[config.mk]
export PLATFORM = asap7
export DESIGN_NAME = icache
export DESIGN_NICKNAME = d
export VERILOG_FILES = /design/src/rtl/icache.sv
export SDC_FILE = /design/constraint.sdc
export NUM_CORES = 2
export LEC_CHECK = 0
export BUFFER_PORTS_ARGS = -buffer_cell BUFx4_ASAP7_75t_R
export CORE_ASPECT_RATIO = 1.2
export CORE_MARGIN = 1
export CORE_UTILIZATION = 62
export CORNER = WC
export DETAILED_ROUTE_END_ITERATION = 10
export HOLD_SLACK_MARGIN = 15.0
export PLACE_DENSITY = 0.9
export SLEW_MARGIN = 0
export SYNTH_ARGS = -nofsm -noshare
export SYNTH_HDL_FRONTEND = slang
export SYNTH_SLANG_ARGS = --single-unit
[constraint.sdc]
# times in ps, capacitances in fF
create_clock -name clk -period 2140 [get_ports clk]
set_input_delay 428 -clock clk [delete_from_list [all_inputs] [get_ports clk]]
set_output_delay 428 -clock clk [all_outputs]
set_load 5 [all_outputs]
[src/rtl/icache.sv]
`default_nettype none
// ============================================================================
// Module   : icache
// Purpose  : Direct-mapped instruction cache. It answers fetch-line requests
//            from the instruction fetch queue. Each request returns a 128-bit
//            line of four instructions. A miss refills the line over a 32-bit
//            memory port in four beats, word 0 first.
// Revision : 1.0 - initial release
// ----------------------------------------------------------------------------
// Ports
//   clk         in   1    clock, all state changes on posedge
//   reset       in   1    asynchronous active-low reset
//   Pc_in       in   32   fetch word address (bits [1:0] ignored)
//   Rd_en       in   1    fetch request from the queue
//   Abort       in   1    redirect, cancels an outstanding request
//   Dout        out  128  line data, word i on bits [32i+31:32i]
//   Dout_valid  out  1    Dout holds the line addressed by Pc_in
//   Mem_req     out  1    refill request
//   Mem_addr    out  32   refill word address {miss_line, 2'b00}
//   Mem_gnt     in   1    memory accepted the request
//   Mem_rdata   in   32   refill beat data
//   Mem_rvalid  in   1    refill beat valid
//   Hit_count   out  32   (ICACHE_PERF_EN only) saturating hit counter
//   Miss_count  out  32   (ICACHE_PERF_EN only) saturating miss counter
// Build option: define ICACHE_PERF_EN to add the hit/miss counters.
// ============================================================================
module icache #(
  parameter int IDX_W = 4
) (
  input  logic         clk,
  input  logic         reset,
  input  logic [31:0]  Pc_in,
  input  logic         Rd_en,
  input  logic         Abort,
  output logic [127:0] Dout,
  output logic         Dout_valid,
  output logic         Mem_req,
  output logic [31:0]  Mem_addr,
  input  logic         Mem_gnt,
  input  logic [31:0]  Mem_rdata,
  input  logic         Mem_rvalid
`ifdef ICACHE_PERF_EN
  ,
  output logic [31:0]  Hit_count,
  output logic [31:0]  Miss_count
`endif
);

  localparam int TAG_W = 30 - IDX_W;
  localparam int LINES = 1 << IDX_W;

  typedef enum logic [1:0] {
    S_IDLE = 2'd0,
    S_REQ  = 2'd1,
    S_FILL = 2'd2
  } state_t;

  state_t             state_q, state_d;
  logic [29:0]        miss_line_q, miss_line_d;
  logic [1:0]         beat_q, beat_d;
  logic [127:0]       fill_q, fill_d;
  logic               mem_req_q, mem_req_d;

  logic [LINES-1:0]   valid_q;
  logic [TAG_W-1:0]   tag_q  [LINES];
  logic [127:0]       data_q [LINES];

  logic [IDX_W-1:0]   lk_idx;
  logic [TAG_W-1:0]   lk_tag;
  logic               hit;
  logic [IDX_W-1:0]   miss_idx;
  logic [TAG_W-1:0]   miss_tag;
  logic               install;
  logic [127:0]       install_line;
  logic               unused_pc_lo;

  // Instruction-word granular: the byte offset never takes part in lookup.
  assign unused_pc_lo = ^Pc_in[1:0];

  assign lk_idx   = Pc_in[IDX_W+1:2];
  assign lk_tag   = Pc_in[31:IDX_W+2];
  assign hit      = valid_q[lk_idx] && (tag_q[lk_idx] == lk_tag);

  // Install location comes only from the latched miss line, so Pc_in may
  // wander freely while the refill is in flight.
  assign miss_idx = miss_line_q[IDX_W-1:0];
  assign miss_tag = miss_line_q[29:IDX_W];

  assign Dout_valid = (state_q == S_IDLE) && Rd_en && hit && !Abort;
  assign Dout       = Dout_valid ? data_q[lk_idx] : 128'h0;
  assign Mem_req    = mem_req_q;
  assign Mem_addr   = {miss_line_q, 2'b00};

  always_comb begin
    state_d      = state_q;
    miss_line_d  = miss_line_q;
    beat_d       = beat_q;
    fill_d       = fill_q;
    mem_req_d    = mem_req_q;
    install      = 1'b0;
    // The last beat bypasses the fill buffer so the line installs on the
    // same edge that accepts it.
    install_line = {Mem_rdata, fill_q[95:0]};

    case (state_q)
      S_IDLE: begin
        if (Rd_en && !hit && !Abort) begin
          miss_line_d = Pc_in[31:2];
          mem_req_d   = 1'b1;
          state_d     = S_REQ;
        end
      end
      S_REQ: begin
        // Grant takes priority over a same-cycle abort: once memory has
        // accepted, the beats are coming regardless.
        if (Mem_gnt) begin
          mem_req_d = 1'b0;
          beat_d    = 2'd0;
          state_d   = S_FILL;
        end else if (Abort) begin
          mem_req_d = 1'b0;
          state_d   = S_IDLE;
        end
      end
      S_FILL: begin
        if (Mem_rvalid) begin
          fill_d[{beat_q, 5'd0} +: 32] = Mem_rdata;
          beat_d = beat_q + 2'd1;
          if (beat_q == 2'd3) begin
            install = 1'b1;
            state_d = S_IDLE;
          end
        end
      end
      default: begin
        state_d   = S_IDLE;
        mem_req_d = 1'b0;
      end
    endcase
  end

  always_ff @(posedge clk or negedge reset) begin
    if (!reset) begin
      state_q     <= S_IDLE;
      miss_line_q <= '0;
      beat_q      <= '0;
      fill_q      <= '0;
      mem_req_q   <= 1'b0;
      valid_q     <= '0;
      for (int i = 0; i < LINES; i++) begin
        tag_q[i]  <= '0;
        data_q[i] <= '0;
      end
    end else begin
      state_q     <= state_d;
      miss_line_q <= miss_line_d;
      beat_q      <= beat_d;
      fill_q      <= fill_d;
      mem_req_q   <= mem_req_d;
      if (install) begin
        valid_q[miss_idx] <= 1'b1;
        tag_q[miss_idx]   <= miss_tag;
        data_q[miss_idx]  <= install_line;
      end
    end
  end

`ifdef ICACHE_PERF_EN
  logic [31:0] hit_count_q, hit_count_d;
  logic [31:0] miss_count_q, miss_count_d;

  always_comb begin
    hit_count_d  = hit_count_q;
    miss_count_d = miss_count_q;
    if (Dout_valid && (hit_count_q != 32'hFFFF_FFFF)) begin
      hit_count_d = hit_count_q + 32'd1;
    end
    if ((state_q == S_IDLE) && (state_d == S_REQ) &&
        (miss_count_q != 32'hFFFF_FFFF)) begin
      miss_count_d = miss_count_q + 32'd1;
    end
  end

  always_ff @(posedge clk or negedge reset) begin
    if (!reset) begin
      hit_count_q  <= '0;
      miss_count_q <= '0;
    end else begin
      hit_count_q  <= hit_count_d;
      miss_count_q <= miss_count_d;
    end
  end

  assign Hit_count  = hit_count_q;
  assign Miss_count = miss_count_q;
`endif

endmodule
`default_nettype wire

## Word-level counts from Yosys, hierarchy flattened

Index checks and enable logic that the tools add are counted.

| word-level totals | value |
|---|---|
| memory bits (writable) | 0 |
| output and inout port bits | 162 |
| ROM bits | 0 |
| latch bits | 0 |
| word-level logic and storage cells | 112 |
| input bits | 70 |
| register bits after elaboration | 2643 |
| memories | 0 |

| operators by class | value |
|---|---|
| order comparisons | 6 |
| multiplexer cells | 34 |
| add/subtract/negate cells | 2 |
| shift operators | 2 |
| div/mod/pow operators | 0 |
| eq/ne operators | 9 |
| multiply operators | 0 |
| reduce and logical (&&, ||, !) cells | 17 |
| bitwise gates (word level) | 4 |

Operators with widths:

| cell | count |
|---|---|
| bitwise mux 2048 bit | 1 |
| binary-select mux 128 bit (select 4 bit) | 1 |
| demux 128 bit (select 4 bit) | 1 |
| 2-to-1 mux 128 bit | 4 |
| bitwise mux 416 bit | 1 |
| bitwise mux 128 bit | 1 |
| variable shift 32 x 9 -> 128 bit (first input constant) | 1 |
| indexed part select 32 x 9 -> 128 bit | 1 |
| binary-select mux 26 bit (select 4 bit) | 1 |
| demux 26 bit (select 4 bit) | 1 |
| 2-to-1 mux 26 bit | 3 |
| == test 26 bit | 1 |
| OR 16 bit | 1 |
| 2-to-1 mux 2 bit | 7 |
| greater-or-equal comparator 5 bit (second input constant) | 2 |
| less-than comparator 4 x 5 -> 1 bit (second input constant) | 2 |
| inverter 4 -> 5 bit | 2 |
| negator 7 -> 9 bit | 1 |
| logical AND 1 bit | 8 |
| 2-to-1 mux 1 bit | 8 |
| != test 2 bit (second input constant) | 3 |
| case mux 2 bit (3 select lines) | 1 |
| AND reduction 3 bit | 2 |
| less-than comparator 5 x 1 -> 1 bit (second input constant) | 1 |
| other kinds (16) | 19 |

## Longest topological paths before layout

| depth | value |
|---|---|
| depth in word-level cells | 11 |
| gate-level depth with buffers | 14 |
| depth with buffers taken out | 9 |

## Least setup slack after synthesis

OpenSTA, ideal clock, no wires.

| timing path | value |
|---|---|
| kind | input -> output |
| from | input port Pc_in[3] |
| to | output port Dout[116] |
| stages | 13 |
| data required time | 1712.0 ps |
| path buffers | 5 |
| arrival time | 983.6 ps |
| path slack | 728.4 ps |
| cell sequence | BUFx6f BUFx6f BUFx2 OA211x2 OA21x2 AO221x1 NAND2x1 AND5x1 AND4x1 AND4x2 BUFx6f BUFx6f OA21x2 |

| between the ends | value |
|---|---|
| longest elaborated chain between the ends | 9 |
| elaborated cells between the ends (all ways) | 14 |
| those cells by class | 1 x eq/ne; 9 x mux; 1 x bitwise; 3 x reduce/logical |

Ends and longest elaborated chain:

| element | line | text |
|---|---|---|
| from (decl) | 32 | `input logic [31:0] Pc_in,` |
| inverter 4 -> 5 bit (implied by the code) | 82 | `assign hit = valid_q[lk_idx] && (tag_q[lk_idx] == lk_tag);` |
| binary-select mux 26 bit (select 4 bit) | 82 |  |
| 2-to-1 mux 26 bit (implied by the code) (2 in a row) | 82 |  |
| == test 26 bit | 82 |  |
| logical AND 1 bit * | 82 |  |
| logical AND 1 bit * (2 in a row) | 89 | `assign Dout_valid = (state_q == S_IDLE) && Rd_en && hit && !Abort;` |
| named net Dout_valid | 36 | `output logic Dout_valid,` |
| 2-to-1 mux 128 bit * | 90 | `assign Dout = Dout_valid ? data_q[lk_idx] : 128'h0;` |
| to (decl) | 35 | `output logic [127:0] Dout,` |

The timed path passes the listed nets; every way through them passes the cells marked *. The select of a mux whose other input is x is not followed.

## Final worst setup path

| timing path | value |
|---|---|
| from | input port Pc_in[2] |
| to | output port Dout[33] |

| between the ends | value |
|---|---|
| longest elaborated chain between the ends | 9 |
| elaborated cells between the ends (all ways) | 14 |
| those cells by class | 1 x eq/ne; 9 x mux; 1 x bitwise; 3 x reduce/logical |

Ends and longest elaborated chain:

| element | line |
|---|---|
| inverter 4 -> 5 bit (implied by the code) | 82, 90 |
| binary-select mux 26 bit (select 4 bit) | 82 |
| 2-to-1 mux 26 bit (implied by the code) (2 in a row) | 82 |
| == test 26 bit | 82 |
| logical AND 1 bit | 82 |
| logical AND 1 bit (2 in a row) | 89 |
| 2-to-1 mux 128 bit * | 90 |

Every way passes the cells marked *; elsewhere a longest branch is shown, timed or not. The select of a mux whose other input is x is not followed.

==> results.md <==
- The run finished with clean final reports.
- The share of synthesized area in the top cell type comes to 49.0%.
- Cells with a size suffix above 1 make up 26.4% of the layout.
- The initial utilization of the core area, before any placement, comes to 62.2%.
- The count of boundary I/O pins is 232.
- The area of placed instances is 2100 um2.
- The leakage dissipation is 23,700 nW.
- The type of the worst min-delay path is reg -> reg.
- The setup skew after layout is 23.4 ps.
- Routability-driven placement finished with a final weighted congestion of 0.594.
- The final non-filler cell area is 2180 um2.
- The number of detailed-route iterations in the first pass is 6.
- The post-cts resize count is 0.
- The remaining max-slew budget at the tightest pin is 1.85%.
- The iteration-0 DRC count of the detailed router is 5,012.
- The total area inside the core boundary comes to 3250 um2.
- Along the worst hold path, the cell count comes to 1.
- Subtracting the final worst setup slack from the clock period gives 1949 ps.
- The library cell with the largest summed area after synthesis is DFFASRHQNx1_ASAP7_75t_R.
- The area added between synthesis and finish is 7.84%.
- In the final design database the tool counted 16,000 nets.
- The count of endpoints failing hold in the final timing report is 0.
- The number of global-route vias before repair is 126,000.
- The total routing resource utilization after global routing is 17.5%.
- Entering global routing, the biggest net connects 97 pins.
- The startpoint type of the worst setup path is an input port.
- For this run, the number of Yosys warnings is 1.
- The remaining routing DRC violations is 0.
- The number of sinks on the clock net is 2,611.
- The post-CTS setup repair buffer count is 0.
- Detailed routing inserted a total of 143,000 vias.
- The layout has 14,400 filler cells.
- Across the run, the number of max-cap violations was 0.
- The height of the die is 64.5 um.
- STA classifies the critical path endpoint as an output pin.
- Measured in cells, the most critical reg-to-reg path has a length of 10.
- The total clock buffers created by CTS is 147.
- The clock reaches the later pin of the worst-skew pair after 180 ps.
- The cts-stage hold buffer count is 0.
- The deepest level of the CTS H-tree is 4.
- The floorplan has 231 rows.
- The number of antenna diodes in the final layout is 0.
- The register area share after synthesis is 49.0%.
- The dominant synthesized flop cell is DFFASRHQNx1_ASAP7_75t_R.
- The wire length reported by the detailed router is 52,100 um.
- The deepest clock path buffer count is 4.
- The clock-pin slew on the worst setup and hold paths is 21 ps.
- Setup repair after global routing left no endpoint under its margin.
- The width of the die is 54.1 um.
- The multi-input combinational cells in the finished layout cover a total of 876 um2.
- By area the synthesized netlist is led by DFFASRHQNx1_ASAP7_75t_R, NAND2x1_ASAP7_75t_R, OA21x2_ASAP7_75t_R.
- Summing every instance area after synthesis gives 2020 um2.
- The first-pass GRT wire length is 76,200 um.
- The cell sitting at the root of the clock tree is a BUFx16f_ASAP7_75t_R.
- The count of buffers inserted at the top-level ports is 227.
- In the layout the commonest cells are DFFASRHQNx1_ASAP7_75t_R, TIEHIx1_ASAP7_75t_R, NAND2x1_ASAP7_75t_R.
- The placed wire-length estimate after detailed placement is 30,100 um.
- The remaining global-route overflow is 0.
- After routing, the total negative slack on setup checks comes to 0 ps.
- The count of pins over their slew limit was 0.
- The die area is 3490 um2.
- The count of state elements after synthesis is 2,611.
- The required time reported for the critical path endpoint is 1712 ps.
- The final setup violation count is 0.
- Of all nets on the critical path, the largest fanout is 78.
- The area occupied by registers is 990 um2.
- The number of vias per cell is 8.57.
- The worst setup path is of the in -> out kind.
- Power spread over the standard cell area amounts to 1170 nW/um2.
- The count of nets left with antenna violations once routing finished came out at 0.
- The slew at the pin closest to its max-slew limit is 314 ps.
- The least setup slack across all paths after layout is 191 ps.
- The average wire per cell in the routed design is 3.12 um.
- Prior to clock tree synthesis, the placed netlist has a worst setup slack of 253 ps.
- The TritonCTS clock tree is built.
- After technology mapping, the gate count stands at 14,100.
- The unique cell type count in the Yosys netlist is 43.
- The per-instance average area after synthesis is 0.144 um2.
- VDD sags by at most 909 uV.
- The post-route clock period utilization is 91.1%.
- In the synthesized netlist the async set-or-reset flop fraction comes to 100%.
- The maximum clock frequency is 513 MHz.
- STA puts the critical path data arrival time at 1521 ps.
[report_power, final]
group          internal, mW  switching (mW)
Combinational         0.147           0.271
Clock                 0.609           0.398
Sequential            0.949           0.141
Total                  1.70           0.811
[layer usage]
| metal | up-vias | track usage [%] | wire (um) |
|---|---|---|---|
| M3 | 16500 | 36.6 | 26100 |
| M7 | - | 0 | 0 |
| M4 | 1210 | 6.77 | 12000 |
| M2 | 77700 | 39.5 | 12300 |
| M5 | 54 | 3.22 | 1610 |
| M1 | 47500 | - | - |
| M6 | 2 | 0 | 47 |
[layout make-up]
cell class | instances | area share [%]
multi-input combinational | 8965 | 40.3
clock buffer | 223 | 3.40
inverter | 1057 | 2.14
tap | 695 | 0.931
sequential | 2611 | 45.5
timing repair buffer | 497 | 2.40
clock inverter | 28 | 0.143
tie | 2613 | 5.25
[cell families (layout without fill, tap and decap cells)]
family	count (synthesis)	in the layout	share of synthesized area, %
AO/OA/AOI/OAI	4466	4466	23.7
XOR/XNOR	11	11	0.0874
buffers and inverters	2483	1805	7.54
flip-flops	2611	2611	49.0
other	2	2613	0.00433
AND/OR/NAND/NOR	4488	4488	19.6
[stage by stage]
stage	power (mW)	utilization, %	cells	hold slack [ps]
2_1_floorplan	1.45	-	16700	76.7
3_3_place_gp	1.53	64.7	16400	79.3
3_5_place_dp	1.53	64.7	16400	80.2
4_1_cts	2.52	67.0	16700	81.6
5_1_grt	2.58	67.0	16700	83.8
6_report	2.54	67.0	16700	81.7
[critical path, stage by stage]
cell	delay (ps)
BUFx12_ASAP7_75t_R	42
BUFx6f_ASAP7_75t_R	92
NOR2x1_ASAP7_75t_R	134
OA211x2_ASAP7_75t_R	103
AOI211x1_ASAP7_75t_R	35
AO32x1_ASAP7_75t_R	74
OR2x2_ASAP7_75t_R	45
AND5x1_ASAP7_75t_R	57
AND4x1_ASAP7_75t_R	44
AND4x2_ASAP7_75t_R	111
BUFx5_ASAP7_75t_R	112
AND3x1_ASAP7_75t_R	86
BUFx4_ASAP7_75t_R	58
[registers in the layout, indices dropped and copies added (netlist names)]
signal and cells:
Mem_req 1, beat_q 2, data_q 2048, fill_q 96
miss_line_q 30, state_q 2, tag_q 416, valid_q 16
[synth_stat cells (78+ instances only)]
master / number
OR3x1_ASAP7_75t_R: 468
AO21x1_ASAP7_75t_R: 1094
DFFASRHQNx1_ASAP7_75t_R: 2611
INVx1_ASAP7_75t_R: 1055
BUFx2_ASAP7_75t_R: 1382
NAND2x1_ASAP7_75t_R: 1936
OA211x2_ASAP7_75t_R: 1029
OR2x2_ASAP7_75t_R: 78
AND3x1_ASAP7_75t_R: 443
AOI21x1_ASAP7_75t_R: 938
AND2x2_ASAP7_75t_R: 1056
NOR2x1_ASAP7_75t_R: 452
OA21x2_ASAP7_75t_R: 1224
[path summary, 6_finish.rpt]
| kind | end | slack, ps | from |
|---|---|---|---|
| setup / recovery | Dout[33] | 191 | Pc_in[2] |
| hold / removal | valid_q[10]$_DFFE_PN0P_ | 82 | valid_q[10]$_DFFE_PN0P_ |
| setup reg to reg | data_q[118]$_DFFE_PN0P_ | 1091 | state_q[0]$_DFFE_PN0P_ |
| hold reg to reg | valid_q[10]$_DFFE_PN0P_ | 82 | valid_q[10]$_DFFE_PN0P_ |
| max in group asynchronous | data_q[433]$_DFFE_PN0P_ | 1315 | reset |
| min in group asynchronous | data_q[665]$_DFFE_PN0P_ | 265 | reset |
Power figures use the tool's default switching activity.
